[src/rtl/mem_ctrl_seq.sv]
// mem_ctrl_seq: per batch, pulses core_start, waits for a rising all-ops-ended flag, snapshots core results, writes them to memory one word at a time.
// Latency: start -> core_start 1 cycle; flag edge -> first mem_wr 1 cycle; done 2 cycles after the last mem_ack.
// Backpressure: mem_wr/mem_addr/mem_wdata hold until mem_ack. Optional WAIT_END watchdog via `define MEM_CTRL_SEQ_TIMEOUT_EN.
module mem_ctrl_seq #(
  parameter int NUM_CORES      = 4,
  parameter int DATA_W         = 16,
  parameter int ADDR_W         = 8,
  parameter int BASE_ADDR      = 0,
  parameter int NUM_BATCHES    = 4,
  parameter int TIMEOUT_CYCLES = 1000
) (
  input  logic                                                   clk,
  input  logic                                                   rst,
  input  logic                                                   start,
  input  logic                                                   state_ctrl_signal,
  input  logic [NUM_CORES*DATA_W-1:0]                            core_result,
  output logic                                                   core_start,
  output logic [ADDR_W-1:0]                                      mem_addr,
  output logic [DATA_W-1:0]                                      mem_wdata,
  output logic                                                   mem_wr,
  input  logic                                                   mem_ack,
  output logic [((NUM_BATCHES > 1) ? $clog2(NUM_BATCHES) : 1)-1:0] batch_idx,
  output logic                                                   busy,
  output logic                                                   done,
  output logic                                                   err
);

  localparam int BW = (NUM_BATCHES > 1) ? $clog2(NUM_BATCHES) : 1;
  localparam int CW = (NUM_CORES > 1) ? $clog2(NUM_CORES) : 1;

  // Degenerate parameter sets have no meaningful sequence; stop elaboration.
  if (NUM_CORES < 1 || NUM_BATCHES < 1 || TIMEOUT_CYCLES < 1) begin : g_bad_params
    $error("mem_ctrl_seq: NUM_CORES, NUM_BATCHES and TIMEOUT_CYCLES must be >= 1");
  end

  typedef enum logic [2:0] {
    S_IDLE, S_LAUNCH, S_WAIT_END, S_WRITE, S_NEXT, S_DONE
  } state_t;

  state_t              state, state_nxt;
  logic                flag_q, flag_rise, wd_expire;
  logic [CW-1:0]       core_idx, core_idx_d, core_inc;
  logic [BW-1:0]       batch_idx_d;
  logic [DATA_W-1:0]   snap [NUM_CORES];
  logic                snap_ld, last_core, last_batch;
  logic                core_start_d, busy_d, done_d, mem_wr_d;
  logic [ADDR_W-1:0]   mem_addr_d;
  logic [DATA_W-1:0]   mem_wdata_d;

  // Word address wraps naturally at ADDR_W bits.
  function automatic logic [ADDR_W-1:0] word_addr(input logic [BW-1:0] b, input logic [CW-1:0] c);
    return ADDR_W'(BASE_ADDR) + ADDR_W'(b) * ADDR_W'(NUM_CORES) + ADDR_W'(c);
  endfunction

  // Only a fresh low->high transition ends a batch; a flag left high never re-triggers.
  assign flag_rise  = state_ctrl_signal & ~flag_q;
  assign core_inc   = core_idx + CW'(1);
  assign last_core  = (core_idx == CW'(NUM_CORES - 1));
  assign last_batch = (batch_idx == BW'(NUM_BATCHES - 1));

`ifdef MEM_CTRL_SEQ_TIMEOUT_EN
  localparam int TW = $clog2(TIMEOUT_CYCLES + 1);
  logic [TW-1:0] wd_cnt;

  assign wd_expire = (state == S_WAIT_END) && !flag_rise && (wd_cnt == TW'(TIMEOUT_CYCLES - 1));

  // Watchdog counts WAIT_END cycles (held at 0 elsewhere); err is sticky until the next start.
  always_ff @(posedge clk) begin
    if (rst) begin
      wd_cnt <= '0;
      err    <= 1'b0;
    end else begin
      if (state != S_WAIT_END) wd_cnt <= '0;
      else if (!flag_rise)     wd_cnt <= wd_cnt + TW'(1);
      if (state == S_IDLE && start) err <= 1'b0;
      else if (wd_expire)           err <= 1'b1;
    end
  end
`else
  assign wd_expire = 1'b0;
  assign err       = 1'b0;
`endif

  // State register.
  always_ff @(posedge clk) begin
    if (rst) state <= S_IDLE;
    else     state <= state_nxt;
  end

  // Next-state decode.
  always_comb begin
    state_nxt = state;
    case (state)
      S_IDLE:     if (start) state_nxt = S_LAUNCH;
      S_LAUNCH:   state_nxt = S_WAIT_END;
      S_WAIT_END: if (flag_rise) state_nxt = S_WRITE;
                  else if (wd_expire) state_nxt = S_DONE;
      S_WRITE:    if (mem_ack && last_core) state_nxt = S_NEXT;
      S_NEXT:     state_nxt = last_batch ? S_DONE : S_LAUNCH;
      S_DONE:     state_nxt = S_IDLE;
      default:    state_nxt = S_IDLE;
    endcase
  end

  // Output/datapath decode: values computed here are registered on the next edge.
  always_comb begin
    core_start_d = (state_nxt == S_LAUNCH);
    busy_d       = (state_nxt != S_IDLE);
    done_d       = (state_nxt == S_DONE);
    mem_wr_d     = (state_nxt == S_WRITE);
    core_idx_d   = core_idx;
    batch_idx_d  = batch_idx;
    snap_ld      = 1'b0;
    mem_addr_d   = mem_addr;
    mem_wdata_d  = mem_wdata;
    case (state)
      S_IDLE: if (start) batch_idx_d = '0;
      S_WAIT_END: if (flag_rise) begin
        snap_ld     = 1'b1;
        core_idx_d  = '0;
        mem_addr_d  = word_addr(batch_idx, CW'(0));
        mem_wdata_d = core_result[DATA_W-1:0];
      end
      S_WRITE: if (mem_ack && !last_core) begin
        core_idx_d  = core_inc;
        mem_addr_d  = word_addr(batch_idx, core_inc);
        mem_wdata_d = snap[core_inc];
      end
      S_NEXT: if (!last_batch) batch_idx_d = batch_idx + BW'(1);
      default: ;
    endcase
    if (!mem_wr_d) begin
      mem_addr_d  = '0;
      mem_wdata_d = '0;
    end
  end

  // Registered outputs, indices, flag history and result snapshot.
  always_ff @(posedge clk) begin
    if (rst) begin
      core_start <= 1'b0;
      busy       <= 1'b0;
      done       <= 1'b0;
      mem_wr     <= 1'b0;
      mem_addr   <= '0;
      mem_wdata  <= '0;
      core_idx   <= '0;
      batch_idx  <= '0;
      flag_q     <= 1'b0;
      for (int k = 0; k < NUM_CORES; k++) snap[k] <= '0;
    end else begin
      core_start <= core_start_d;
      busy       <= busy_d;
      done       <= done_d;
      mem_wr     <= mem_wr_d;
      mem_addr   <= mem_addr_d;
      mem_wdata  <= mem_wdata_d;
      core_idx   <= core_idx_d;
      batch_idx  <= batch_idx_d;
      flag_q     <= state_ctrl_signal;
      if (snap_ld)
        for (int k = 0; k < NUM_CORES; k++) snap[k] <= core_result[k*DATA_W +: DATA_W];
    end
  end

endmodule

[config.mk]
export PLATFORM = asap7
export DESIGN_NAME = mem_ctrl_seq
export DESIGN_NICKNAME = d
export VERILOG_FILES = /design/src/rtl/mem_ctrl_seq.sv
export SDC_FILE = /design/constraint.sdc
export NUM_CORES = 1
export LEC_CHECK = 0
export BUFFER_PORTS_ARGS = -buffer_cell BUFx4_ASAP7_75t_R
export CAP_MARGIN = 20
export CORE_AREA = 1 1 15.9 16.1
export CORNER = TC
export CTS_CLUSTER_DIAMETER = 8
export DETAILED_ROUTE_END_ITERATION = 12
export DIE_AREA = 0 0 16.9 17.1
export GPL_TIMING_DRIVEN = 0
export MAX_ROUTING_LAYER = M5
export PLACE_DENSITY = 0.53
export SLEW_MARGIN = 5
export SYNTH_ARGS = -nofsm -noshare
export SYNTH_HDL_FRONTEND = slang
export SYNTH_SLANG_ARGS = --single-unit
[constraint.sdc]
# times in ps, capacitances in fF
create_clock -name clk -period 430 [get_ports clk]
set_input_delay 64.5 -clock clk [delete_from_list [all_inputs] [get_ports clk]]
set_output_delay 64.5 -clock clk [all_outputs]
set_load 10 [all_outputs]
[asap7_excerpts/config.mk]
# Excerpt of asap7/config.mk
# The design's config.mk overrides what is set with ?=.
export DONT_USE_CELLS          = *x1p*_ASAP7* *xp*_ASAP7*
export DONT_USE_CELLS          += SDF* ICG*
export PLACE_DENSITY ?= 0.60
export MIN_ROUTING_LAYER       ?= M2
export MIN_CLK_ROUTING_LAYER   ?= M4
export MAX_ROUTING_LAYER       ?= M7
[asap7_excerpts/tech.lef]
# Excerpt of asap7/lef/asap7_tech_1x_201209.lef
LAYER M2
  TYPE ROUTING ;
  DIRECTION HORIZONTAL ;
  WIDTH 0.018 ;
  PITCH 0.045 0.036 ;
END M2
LAYER M3
  TYPE ROUTING ;
  DIRECTION VERTICAL ;
  PITCH 0.036 ;
  WIDTH 0.018 ;
END M3
LAYER M4
  TYPE ROUTING ;
  DIRECTION HORIZONTAL ;
  PITCH 0.048 ;
  WIDTH 0.024 ;
END M4
LAYER M5
  TYPE ROUTING ;
  DIRECTION VERTICAL ;
  PITCH 0.048 ;
  WIDTH 0.024 ;
END M5
LAYER M6
  TYPE ROUTING ;
  DIRECTION HORIZONTAL ;
  PITCH 0.064 ;
  WIDTH 0.032 ;
END M6
LAYER M7
  TYPE ROUTING ;
  DIRECTION VERTICAL ;
  PITCH 0.064 ;
  WIDTH 0.032 ;
  TYPE ROUTING ;
  DIRECTION VERTICAL ;
END M7
# Excerpt of asap7/lef/asap7sc7p5t_28_R_1x_220121a.lef
SITE asap7sc7p5t
  CLASS CORE ;
  SIZE 0.054 BY 0.270 ;
END asap7sc7p5t
[asap7_excerpts/setRC.tcl]
# Excerpt of asap7/setRC.tcl
# Resistance in kohm and capacitance in fF, per um of wire. Final timing uses extracted values instead.
set_layer_rc -layer M2 -resistance 4.62311E-02 -capacitance 1.84542E-01
set_layer_rc -layer M3 -resistance 3.63251E-02 -capacitance 1.53955E-01
set_layer_rc -layer M4 -resistance 2.03083E-02 -capacitance 1.89434E-01
set_layer_rc -layer M5 -resistance 1.93005E-02 -capacitance 1.71593E-01
set_layer_rc -layer M6 -resistance 1.18619E-02 -capacitance 1.76146E-01
set_layer_rc -layer M7 -resistance 1.25311E-02 -capacitance 1.47030E-01
set_wire_rc -signal -resistance 3.23151E-02 -capacitance 1.73323E-01
set_wire_rc -clock -resistance 5.13971E-02 -capacitance 1.44549E-01
[asap7_excerpts/cells.lib]
/* Excerpt of the cell library that the flow read, with its values unchanged. Cells: for some kinds
   of gate, the type with the most instances after synthesis of the first run. Some cells of the
   worst setup path after layout of the first run are included. Delay tables are given for some arcs
   of that path, cut to the rows and columns near its slews and loads. Of an arc's conditions, only
   those that set its delay on the path are kept. Further tables are examples, with their first few
   index points only. Units and nominal conditions, the same in each file, are given once.
   Everything else is left out. */
/* asap7/lib/NLDM/asap7sc7p5t_INVBUF_RVT_TT_nldm_220122.lib.gz */
library (asap7sc7p5t_INVBUF_RVT_TT_nldm_211120) {
  delay_model : table_lookup;
  capacitive_load_unit (1,ff);
  leakage_power_unit : "1pW";
  time_unit : "1ps";
  voltage_unit : "1V";
  nom_temperature : 25;
  nom_voltage : 0.7;
  operating_conditions (PVT_0P7V_25C) {
    process : 1;
    temperature : 25;
    voltage : 0.7;
  }
  lu_table_template (delay_template_7x7_x1) {
    variable_1 : input_net_transition;
    variable_2 : total_output_net_capacitance;
  }
  cell (BUFx2_ASAP7_75t_R) {
    area : 0.0729;
    leakage_power () {
      value : 136.426;
    }
    pin (Y) {
      direction : output;
      function : "A";
      timing () {
        related_pin : "A";
        timing_sense : positive_unate;
        timing_type : combinational;
        cell_fall (delay_template_7x7_x1) {
          index_1 ("40, 80");
          index_2 ("5.76, 11.52");
          values ( \
            "38.7057, 48.4234", \
            "48.1008, 57.9234" \
          );
        }
      }
    }
    pin (A) {
      direction : input;
      capacitance : 0.534279;
    }
  }
  cell (INVx1_ASAP7_75t_R) {
    area : 0.04374;
    leakage_power () {
      value : 51.1588;
    }
    pin (Y) {
      direction : output;
      function : "!A";
    }
    pin (A) {
      direction : input;
      capacitance : 0.619928;
    }
  }
}
/* asap7/lib/NLDM/asap7sc7p5t_OA_RVT_TT_nldm_211120.lib.gz */
library (asap7sc7p5t_OA_RVT_TT_nldm_211120) {
  lu_table_template (delay_template_7x7_x1) {
    variable_1 : input_net_transition;
    variable_2 : total_output_net_capacitance;
  }
  power_lut_template (power_template_7x7_x1) {
    variable_1 : input_transition_time;
    variable_2 : total_output_net_capacitance;
  }
  cell (OA211x2_ASAP7_75t_R) {
    area : 0.11664;
    leakage_power () {
      value : 158.446;
    }
    pin (Y) {
      direction : output;
      function : "(A1 * B * C) + (A2 * B * C)";
      timing () {
        related_pin : "C";
        timing_sense : positive_unate;
        timing_type : combinational;
        when : "(A1 * A2 * B)";
        cell_fall (delay_template_7x7_x1) {
          index_1 ("10, 20, 40");
          index_2 ("1.44, 2.88");
          values ( \
            "38.6479, 42.7264", \
            "42.104, 46.1781", \
            "49.774, 53.8421" \
          );
        }
      }
      internal_power () {
        related_pin : "C";
        when : "(!A1 * A2 * B)";
        rise_power (power_template_7x7_x1) {
          index_1 ("5, 10");
          index_2 ("1.44, 2.88, 5.76");
          values ( \
            "0.182451, 0.188444, 0.196101", \
            "0.18054, 0.186668, 0.194851" \
          );
        }
      }
    }
    pin (A1) {
      direction : input;
      capacitance : 0.488092;
    }
    pin (A2) {
      direction : input;
      capacitance : 0.516908;
    }
    pin (B) {
      direction : input;
      capacitance : 0.393812;
    }
    pin (C) {
      direction : input;
      capacitance : 0.404454;
    }
  }
}
/* asap7/lib/NLDM/asap7sc7p5t_SEQ_RVT_TT_nldm_220123.lib */
library (asap7sc7p5t_SEQ_RVT_TT_nldm_220123) {
  lu_table_template (delay_template_7x7) {
    variable_1 : input_net_transition;
    variable_2 : total_output_net_capacitance;
  }
  power_lut_template (passive_power_template_7x1) {
    variable_1 : input_transition_time;
  }
  cell (DFFHQNx1_ASAP7_75t_R) {
    area : 0.2916;
    leakage_power () {
      value : 229.737;
    }
    pin (QN) {
      direction : output;
      function : "IQN";
      timing () {
        related_pin : "CLK";
        timing_sense : non_unate;
        timing_type : rising_edge;
        cell_rise (delay_template_7x7) {
          index_1 ("10, 20, 40");
          index_2 ("1.44, 2.88, 5.76");
          values ( \
            "53.4897, 61.4278, 74.7336", \
            "56.7494, 64.6866, 77.9935", \
            "62.1524, 70.0953, 83.3979" \
          );
        }
      }
    }
    pin (CLK) {
      direction : input;
      capacitance : 0.474736;
      internal_power () {
        when : "(!D * !QN)";
        fall_power (passive_power_template_7x1) {
          index_1 ("5, 10");
          values ( \
            "0.573837, 0.570405" \
          );
        }
      }
    }
    pin (D) {
      direction : input;
      capacitance : 0.558822;
    }
    ff (IQN,IQNN) {
      clocked_on : "CLK";
      next_state : "!D";
    }
  }
}
/* asap7/lib/NLDM/asap7sc7p5t_SIMPLE_RVT_TT_nldm_211120.lib.gz */
library (asap7sc7p5t_SIMPLE_RVT_TT_nldm_211120) {
  lu_table_template (delay_template_7x7_x1) {
    variable_1 : input_net_transition;
    variable_2 : total_output_net_capacitance;
  }
  cell (NAND2x1_ASAP7_75t_R) {
    area : 0.08748;
    leakage_power () {
      value : 91.2355;
    }
    pin (Y) {
      direction : output;
      function : "(!A) + (!B)";
    }
    pin (A) {
      direction : input;
      capacitance : 0.990183;
    }
    pin (B) {
      direction : input;
      capacitance : 0.990331;
    }
  }
  cell (OR3x1_ASAP7_75t_R) {
    area : 0.08748;
    pin (Y) {
      direction : output;
      function : "(A) + (B) + (C)";
      timing () {
        related_pin : "C";
        timing_sense : positive_unate;
        timing_type : combinational;
        cell_fall (delay_template_7x7_x1) {
          index_1 ("5, 10, 20, 40");
          index_2 ("0.72, 1.44, 2.88");
          values ( \
            "27.9606, 31.5357, 37.4773", \
            "29.074, 32.6708, 38.621", \
            "31.1625, 34.7543, 40.6799", \
            "34.8504, 38.4776, 44.4442" \
          );
        }
      }
    }
    pin (A) {
      direction : input;
      capacitance : 0.591509;
    }
    pin (B) {
      direction : input;
      capacitance : 0.553062;
    }
    pin (C) {
      direction : input;
      capacitance : 0.553348;
    }
  }
}
# Word level (Yosys, flattened, before mapping)
# Memory sizes are Yosys's and may differ from the RTL's.
# Cells that the tools add are included.
# word_totals
reg_bits	36
ram_bits	64
inputBits	69
output_inout_bits	31
n_memories	1
# op_classes
add_sub_neg	3
eq_ne	13
muxes	28
bitwise	7
reduce_logical	10
# mem_list
memory	words	word_bits	rd	rd_clocked_by_memory_dff	wr	line_no	text
snap	4	16	1	0	4	44	logic [DATA_W-1:0] snap [NUM_CORES];
# ops
op	n
$mux 16	6
$pmux 16 s2	1
$mux 8	2
$pmux 8 s2	1
$pmux 3 s5	1
$mux 3	4
$eq 3x2->1 const B	3
$mux 2	4
$ne 2x2->1 const B	4
$pmux 2 s2	2
$mux 1	7
$eq 3x1->1 const B	2
$eq 3x3->1 const B	2
$reduce_and 3->1	2
$add 4x2->5	1
$add 2x1->2 const B	2
$eq 2x2->1 const B	2
$or 1x1->1	4
$reduce_bool 2->1	2
$logic_not 3->1	1
$reduce_bool 3->1	1
$logic_and 1x1->1	2
$not 1->1	2
$reduce_or 2->1	1
other kinds (2)	2

# Logic depth before layout (Yosys ltp)
# Gate-level depths: netlist of the first run.
# depth
word_depth	8
ltp_mapped	7

# Least setup slack after synthesis of the first run
# Ideal clock, no wire load.
# synth_path
path_type	flip-flop to flip-flop
start	register state[0]
end	register mem_wdata[10]
setup_ps	17.5
arrival_ps	235.3
setup_slack_ps	177.2
path_stages_with_launch	7
period_less_slack_ps	252.8
cell_sequence	DFFHQNx1 -> AND4x2 -> AND2x4 -> AO21x2 -> BUFx3 -> OA211x2 -> OA21x2
# synth_between
elab_chain_cells	5
# synth_rtl
item	line_no	text
start: declaration	40	state_t state, state_nxt;
start signal: assignment	87	else state <= state_nxt;
$eq 3x3->1 (tied with other cells)	93	case (state)
$pmux 3 s5	93	
$eq 3x2->1	110	mem_wr_d = (state_nxt == S_WRITE);
$not 1->1 (no line)	-	
$reduce_or 2->1 (no line)	-	
end signal: assignment	157	mem_wdata <= mem_wdata_d;
end: declaration	19	output logic [DATA_W-1:0] mem_wdata,
# Parallel ways exist; a longest one is shown, timed or not.
# A chain may end at the register's enable or synchronous reset.

# Worst setup path after layout of the first run
# layout_path
start	register core_idx[0]
end	register mem_wdata[9]
# layout_between
elab_chain_cells	7
# layout_rtl
item	line_no	text
start: declaration	42	logic [CW-1:0] core_idx, core_idx_d, core_inc;
start signal: assignment	158	core_idx <= core_idx_d;
$eq 2x2->1	58	assign last_core = (core_idx == CW'(NUM_CORES - 1));
$logic_and 1x1->1	98	S_WRITE: if (mem_ack && last_core) state_nxt = S_NEXT;
$mux 3	98	
$pmux 3 s5	93	
$eq 3x2->1	110	
$not 1->1 (no line)	-	
$reduce_or 2->1 (no line)	-	
# Parallel ways exist; a longest one is shown, timed or not. The select of a mux whose other input is x is not followed.

# Cells and area after synthesis of the first run, for the excerpt's cell types
# synth_cell_usage
cell_type	n	total_area_um2
OA211x2	113	13.180
DFFHQNx1	96	27.994
NAND2x1	71	6.211
INVx1	63	2.756
BUFx2	34	2.479
OR3x1	18	1.575
other types (22)	118	11.387
all cells	513	65.581

# Worst setup path after layout of the first run, arc by arc
# Extracted parasitics: loads include the wires, and delays are computed at the effective capacitance, not at the whole load.
# layout_path_start
path_type	flip-flop to flip-flop
launch_clk_at_ps	66.2
# layout_path_arcs
cell_type	pins	edge_in_out	wire_delay_in_ps	in_slew_ps	fanout	load_cap_fF	cell_delay_ps
DFFHQNx1	CLK to QN	rise to rise	0.0	27.9	4	3.74	70.6
INVx1	A to Y	rise to fall	0.6	45.6	9	4.89	33.0
BUFx2	A to Y	fall to fall	0.2	43.9	10	6.61	40.7
OA211x2	C to Y	fall to fall	0.2	28.6	1	0.60	43.0
OR3x1	C to Y	fall to fall	0.0	12.6	1	0.56	28.8
OA211x2	C to Y	fall to fall	0.0	11.1	1	1.49	39.1
OA21x2	A1 to Y	fall to fall	0.4	15.6	1	0.70	24.7
# layout_path_end
arrival_ps	347.5
t_required_ps	494.2
setup_slack_ps	146.6

==> impl_results.md, run 1 <==
* Setup clock skew after layout at 4.82 ps
* Cell area power density at 6620 nW/um2
* Count of max-cap constraint violations at 0
* Total global-route track usage at 8.96%
* Post-DRT Antenna Nets at 0
* Portion of the post-synthesis area used by sequential elements at 42.7%
* Via count of the first global-routing pass at 4,777
* M2 WL at roughly 680 um
* Post-DR wirelength/cell at 2.20 um
* Tmin final at around 280 ps
* Detailed Routing Iterations Pass 1 at 4
* First-pass GRT wire length at about 2500 um
* Overall die area at ~290 um2
* Synth Instances at 513
* Post-route standard cell area excluding fillers at 80.3 um2
* Type of the worst setup path: register to register
* Cell chosen for the clock root: BUFx4
* Synth warnings at 1
* Initial core utilization at approximately 30%
* Crit path arrival time at 348 ps
* Unrepaired setup endpoints after global routing: false
* Final setup violation count at 0
* Critical R2R Capture: mem_wdata[9]
* Fraction of final layout cells sized beyond drive strength 1 at 48.8%
* Final weighted congestion in routability-driven placement at 0.631
* Clock transition at the registers of the reported paths at 28 ps
* Count of cell types in the netlist at 28
* M3 wirelength from detailed routing at 755 um
* Chip Width at 16.9 um
* Sum of M4 wire segment lengths after detailed routing at 105 um
* Quantity of I/O buffers inserted on ports at 94
* Cell Area, Synth at 65.6 um2
* Cell area after placement at 78.6 um2
* Cell Rows at 55
* Max IR drop VDD at ~0.0021 V
* Pins Over Slew Limit at 0
* Register-to-Register Setup Slack at 147 ps
* Type of element launching the critical path: register
* Reg2Reg Launch Point: core_idx[0]
* Core area at 221 um2
* Post-DP HPWL at 1290 um
* Setup TNS at 0 ps
* Achievable frequency at 3.53 GHz
* Result of the run: finished, final reports clean
* Longest Clk Path Bufs at 2
* Final cell count without fillers at 737
* Number of resized instances in the post-cts repair step at 0
* Worst setup path endpoint: mem_wdata[9]
* Post-route fraction of the period consumed by the critical path at 65.9%
* Worst-margin pin slew at ~65 ps
* Layout Area Growth over Synthesis at 22.5%
* Clock latency of the later-clocked register in the worst-skew pair at 67 ps
* Total count of hold-check failures in the final report at 0
* Grt total ovfl at 0
* CTS sink cnt at 96
* Worst min path class: input port to register
* IO Pins at 100
* Die Height at 17.1 um
* Total detailed-routing wirelength at 1620 um
* Largest net degree at the start of global routing at 15
* Worst setup path startpoint: core_idx[0]
* Syn avg cell area at 0.128 um2
* Fill cells at around 1,100
* Post-DR vias/cell at approximately 6.7
* Worst path required time at 494 ps
* Iteration-0 DRC Markers at 116
* H-tree lvl count at 3
* Number of nets in the finished design at 691
* Maximum fanout along the worst path at 10
* Total clock buffers created by CTS at 9
* DRC Markers at 0
* Total setup buffers inserted after CTS at 0
* Clock tree from TritonCTS: done
* Leakage power at 83.0 nW
* Category of the worst setup path capture point: register
* Hold slack at 15.9 ps
* R2r worst-path depth at 6
* # placed instances at 721
* Antenna Cells at 0
* Rel. slew slack at 79.6%
* Count of vias placed by the detailed router at 4,925
* Synthesis-stage register bit count at 96
* Number of buffers added to fix hold violations after cts at 0
cell type report:
class | count | area, um2 | share of cell area, %
Buffer | 47 | 3.79 | 4.72
Sequential cell | 96 | 28.0 | 34.8
Multi-Input combinational cell | 306 | 31.0 | 38.6
Tap cell | 110 | 3.21 | 3.99
Timing Repair Buffer | 94 | 9.59 | 11.9
Tie cell | 5 | 0.219 | 0.272
Inverter | 63 | 2.76 | 3.43
Clock inverter | 1 | 0.0729 | 0.0907
Clock buffer | 15 | 1.71 | 2.12
routing by layer:
metal,GRT usage [%],part of all wire (%)
M6,-,0
M5,2.99,4.7
M2,15.8,42
M3,13.2,47
M7,-,0
M4,1.76,6.5
placed cells by master, fill, tap and decap left out, types with 2 or more instances in the layout:
master / instances
OR4x1: 2
OR3x1: 18
AND3x1: 3
AND4x2: 2
TIELOx1: 5
OR2x2: 3
NAND2x1: 71
BUFx2: 36
DFFHQNx1: 96
AND4x1: 2
AOI21x1: 3
AND2x2: 4
OA21x2: 22
OA211x2: 113
NOR2x1: 22
INVx1: 63
AO21x1: 33
BUFx4f: 4
BUFx10: 2
BUFx6f: 2
BUFx4: 103
BUFx3: 9
Yosys cell counts, drive strengths merged:
master | n | area, um2
AND2 | 5 | 0.496
AND3 | 3 | 0.262
AND4 | 4 | 0.437
AO21 | 34 | 2.99
AO221 | 1 | 0.146
AOI21 | 3 | 0.350
BUF | 47 | 3.79
DFFHQN | 96 | 28.0
INV | 63 | 2.76
NAND2 | 72 | 6.36
NOR2 | 22 | 1.92
OA21 | 22 | 2.25
OA211 | 113 | 13.2
OA22 | 1 | 0.146
OAI21 | 1 | 0.117
OAI22 | 1 | 0.146
OR2 | 3 | 0.262
OR3 | 18 | 1.57
OR4 | 2 | 0.204
TIELO | 1 | 0.0437
XOR2 | 1 | 0.160
state kept, by name, summed over array words and instances (netlist names):
name / cells
flag_q: 1
batch_idx: 2
core_start: 1
mem_wdata: 16
busy: 1
state: 3
done: 1
snap: 64
mem_wr: 1
mem_addr: 4
core_idx: 2
power breakdown:
group | switching (mW) | internal (mW)
registers | 0.00646 | 0.279
clock network | 0.0851 | 0.0711
logic | 0.0436 | 0.0464
cells by family after synthesis:
family | after synthesis | share of synthesized area, %
other cells | 1 | 0.0667
flops | 96 | 42.7
xor+xnor | 1 | 0.245
compound gates | 176 | 29.5
simple gates | 129 | 17.6
buf+inv | 110 | 9.98
worst max-delay path: stages, from the launching register on:
cell,delay [ps]
DFFHQNx1,71
INVx1,33
BUFx2,41
OA211x2,43
OR3x1,29
OA211x2,39
OA21x2,25
metrics by stage:
| step | util [%] | setup WS, ps | power [mW] |
|---|---|---|---|
| after floorplan | - | 177 | 0.358 |
| after global placement | 35.6 | 141 | 0.387 |
| after detailed placement | 35.6 | 140 | 0.387 |
| after CTS | 36.4 | 148 | 0.535 |
| after global routing | 36.4 | 138 | 0.548 |
| final | 36.4 | 147 | 0.532 |
worst min-delay path by stage:
| stage | start | to | cells after the start |
|---|---|---|---|
| after global placement | mem_addr[0] | mem_addr[0] | 2 |
| after CTS | rst | batch_idx[1] | 2 |
| after global routing | rst | batch_idx[1] | 2 |
| after detailed placement | mem_addr[0] | mem_addr[0] | 2 |
| final | rst | batch_idx[1] | 2 |
| after floorplan | rst | state[2] | 1 |
No activity file was read; power rests on OpenSTA's default activity.
==> run 2, diff against run 1 <==
Clock period 430 ps to 267 ps, I/O delays scaled along.
==> impl_results.md, run 2 (synthesis gave the netlist of run 1 again) <==
* Rel. slew slack at about four fifths
* Tmin final at 262 ps
* Worst min path class: input port to register
* Final weighted congestion in routability-driven placement at 0.631
* Achievable frequency at around 3.8 GHz
* Count of max-cap constraint violations at 0
* Clock transition at the registers of the reported paths at 28 ps
* Fin util at 37.1%
* Number of nets in the finished design at between 700 and 800
* Chip Width at roughly 17 um
* DRC Markers at 0
* Core area at 221 um2
* Cell area power density at 10,500 nW/um2
* Cell with the largest stage delay on the worst path: DFFHQNx1
* Unrepaired setup endpoints after global routing: true
* Pins Over Slew Limit at 0
* H-tree lvl count at 3
* Layout Area Growth over Synthesis at 24.9%
* Series of cell instances along the critical path: BUFx3, NAND2x1, OA211x2, OR3x1, OA211x2, OA21x2
* Overall die area at between 200 and 300 um2
* Result of the run: finished, final reports clean
* First-pass GRT wire length at 2490 um
* Category of the worst setup path capture point: register
* Count of vias placed by the detailed router at 4,975
* Cell chosen for the clock root: BUFx4
* Via count of the first global-routing pass at 4,834
* Cell Rows at 55
* Type of element launching the critical path: register
* Detailed Routing Iterations Pass 1 at 4
* Leakage power at around 87 nW
* Biggest register: snap
* Flip-flop count of the largest register, all copies and words added at 64
* Antenna Cells at 0
* Most used cells in the layout excluding fill and tap cells: OA211x2, BUFx4, DFFHQNx1, NAND2x1, INVx1
* Die Height at 17.1 um
* Clock tree from TritonCTS: done
* Quantity of I/O buffers inserted on ports at 94
* Largest registers: snap: 64 flops, mem_wdata: 16 flops, mem_addr: 4 flops
* Hold slack at 7.38 ps
* Clock latency of the later-clocked register in the worst-skew pair at ~67 ps
* Buffers & Inverters on Critical Path at 1
* Final setup violation count at 0
* Longest Clk Path Bufs at 2
* Post-DRT Antenna Nets at 0
* Post-route fraction of the period consumed by the critical path at 98.0%
* Initial core utilization at 29.7%
* Post-DP HPWL at 1290 um
* CTS sink cnt at 96
* Worst stage delay on the critical path at 71 ps
* CP delay by family, top: compound AO/OA/AOI/OAI gates
* Type of the worst setup path: register to register
* Crit path arrival time at roughly 330 ps
* Fraction of final layout cells sized beyond drive strength 1 at roughly half
* Iteration-0 DRC Markers at 107
* Post-DR wirelength/cell at roughly 2.2 um
* Largest net degree at the start of global routing at 15
* Max IR drop VDD at 0.00347 V
* Total clock buffers created by CTS at 9
* Setup clock skew after layout at 4.92 ps
* Total global-route track usage at a little under a tenth
* Worst path required time at 331 ps
* Cell area after placement at 78.6 um2
* Post-DR vias/cell at 6.65
* Grt total ovfl at 0
* Most frequent standard cell in the layout excluding fill and tap cells: OA211x2
* Most used cell, CP: OA211x2
* Setup TNS at 0 ps
* Post-route standard cell area excluding fillers at 81.9 um2
* IO Pins at 100
* Total count of hold-check failures in the final report at 0
* Worst-margin pin slew at 65.0 ps
* Total detailed-routing wirelength at 1640 um
* Maximum fanout along the worst path at 10
==> run 2: cell types whose count changed in the layout (fill, tap and decap cells not counted), sizes merged <==
cell	before	now
BUF	156	167
==> run 2: worst paths after layout <==
path,depth (start not counted),to,start,slack [ps]
max,6,mem_wdata[9],core_idx[1],5
min,3,batch_idx[1],rst,7
max reg2reg,6,mem_wdata[9],core_idx[1],5
min reg2reg,2,mem_addr[0],mem_addr[0],70
==> run 2: repair_timing <==
item,CTS,global route
setup endpoints to repair,38,40
hold buffers,2,0
setup buffers,6,3
gates resized for setup,11,9
hold endpoints to repair,5,0
pin swaps,1,3
==> run 2: cell type report <==
class,instances,area (um2)
fillers,1115,139
multi-input cells,306,31.1
flip-flops and latches,96,28.0
repair buffers,105,10.6
plain buffers,47,4.18
well taps,110,3.21
inverters,63,2.80
clock buffers,15,1.71
tie cells,5,0.219
clock inverters,1,0.0729
==> run 2: worst reg2reg max path, delay by kind of cell (launching register included) <==
family	cells	stage delay, ps
simple gates	2	44
flops	1	71
compound gates	3	103
buf+inv	1	40
==> run 2: where the power goes <==
| group | internal [mW] | leakage, nW | switching [mW] |
|---|---|---|---|
| sequential | 0.450 | 21.2 | 0.0100 |
| clock | 0.114 | 2.17 | 0.138 |
| combinational | 0.0794 | 63.4 | 0.0722 |
| total | 0.643 | 86.7 | 0.220 |
==> run 2: per-stage QoR <==
step / instances / worst slack, ps / total power [mW]
2_1_floorplan: 517 / 14.2 / 0.576
3_3_place_gp: 721 / -9.58 / 0.623
3_5_place_dp: 721 / -10.3 / 0.623
4_1_cts: 745 / 0.482 / 0.866
5_1_grt: 748 / -2.38 / 0.889
6_report: 748 / 5.44 / 0.863
==> run 2: metal layers <==
metal,share of wire [%],up-vias,wire length [um],GRT usage (%)
M1,-,1992,-,-
M2,43,2674,700,15.9
M3,47,235,763,13.4
M4,5.9,74,97,1.71
M5,4.6,0,76,2.99
M6,0,0,0,-
M7,0,-,0,-
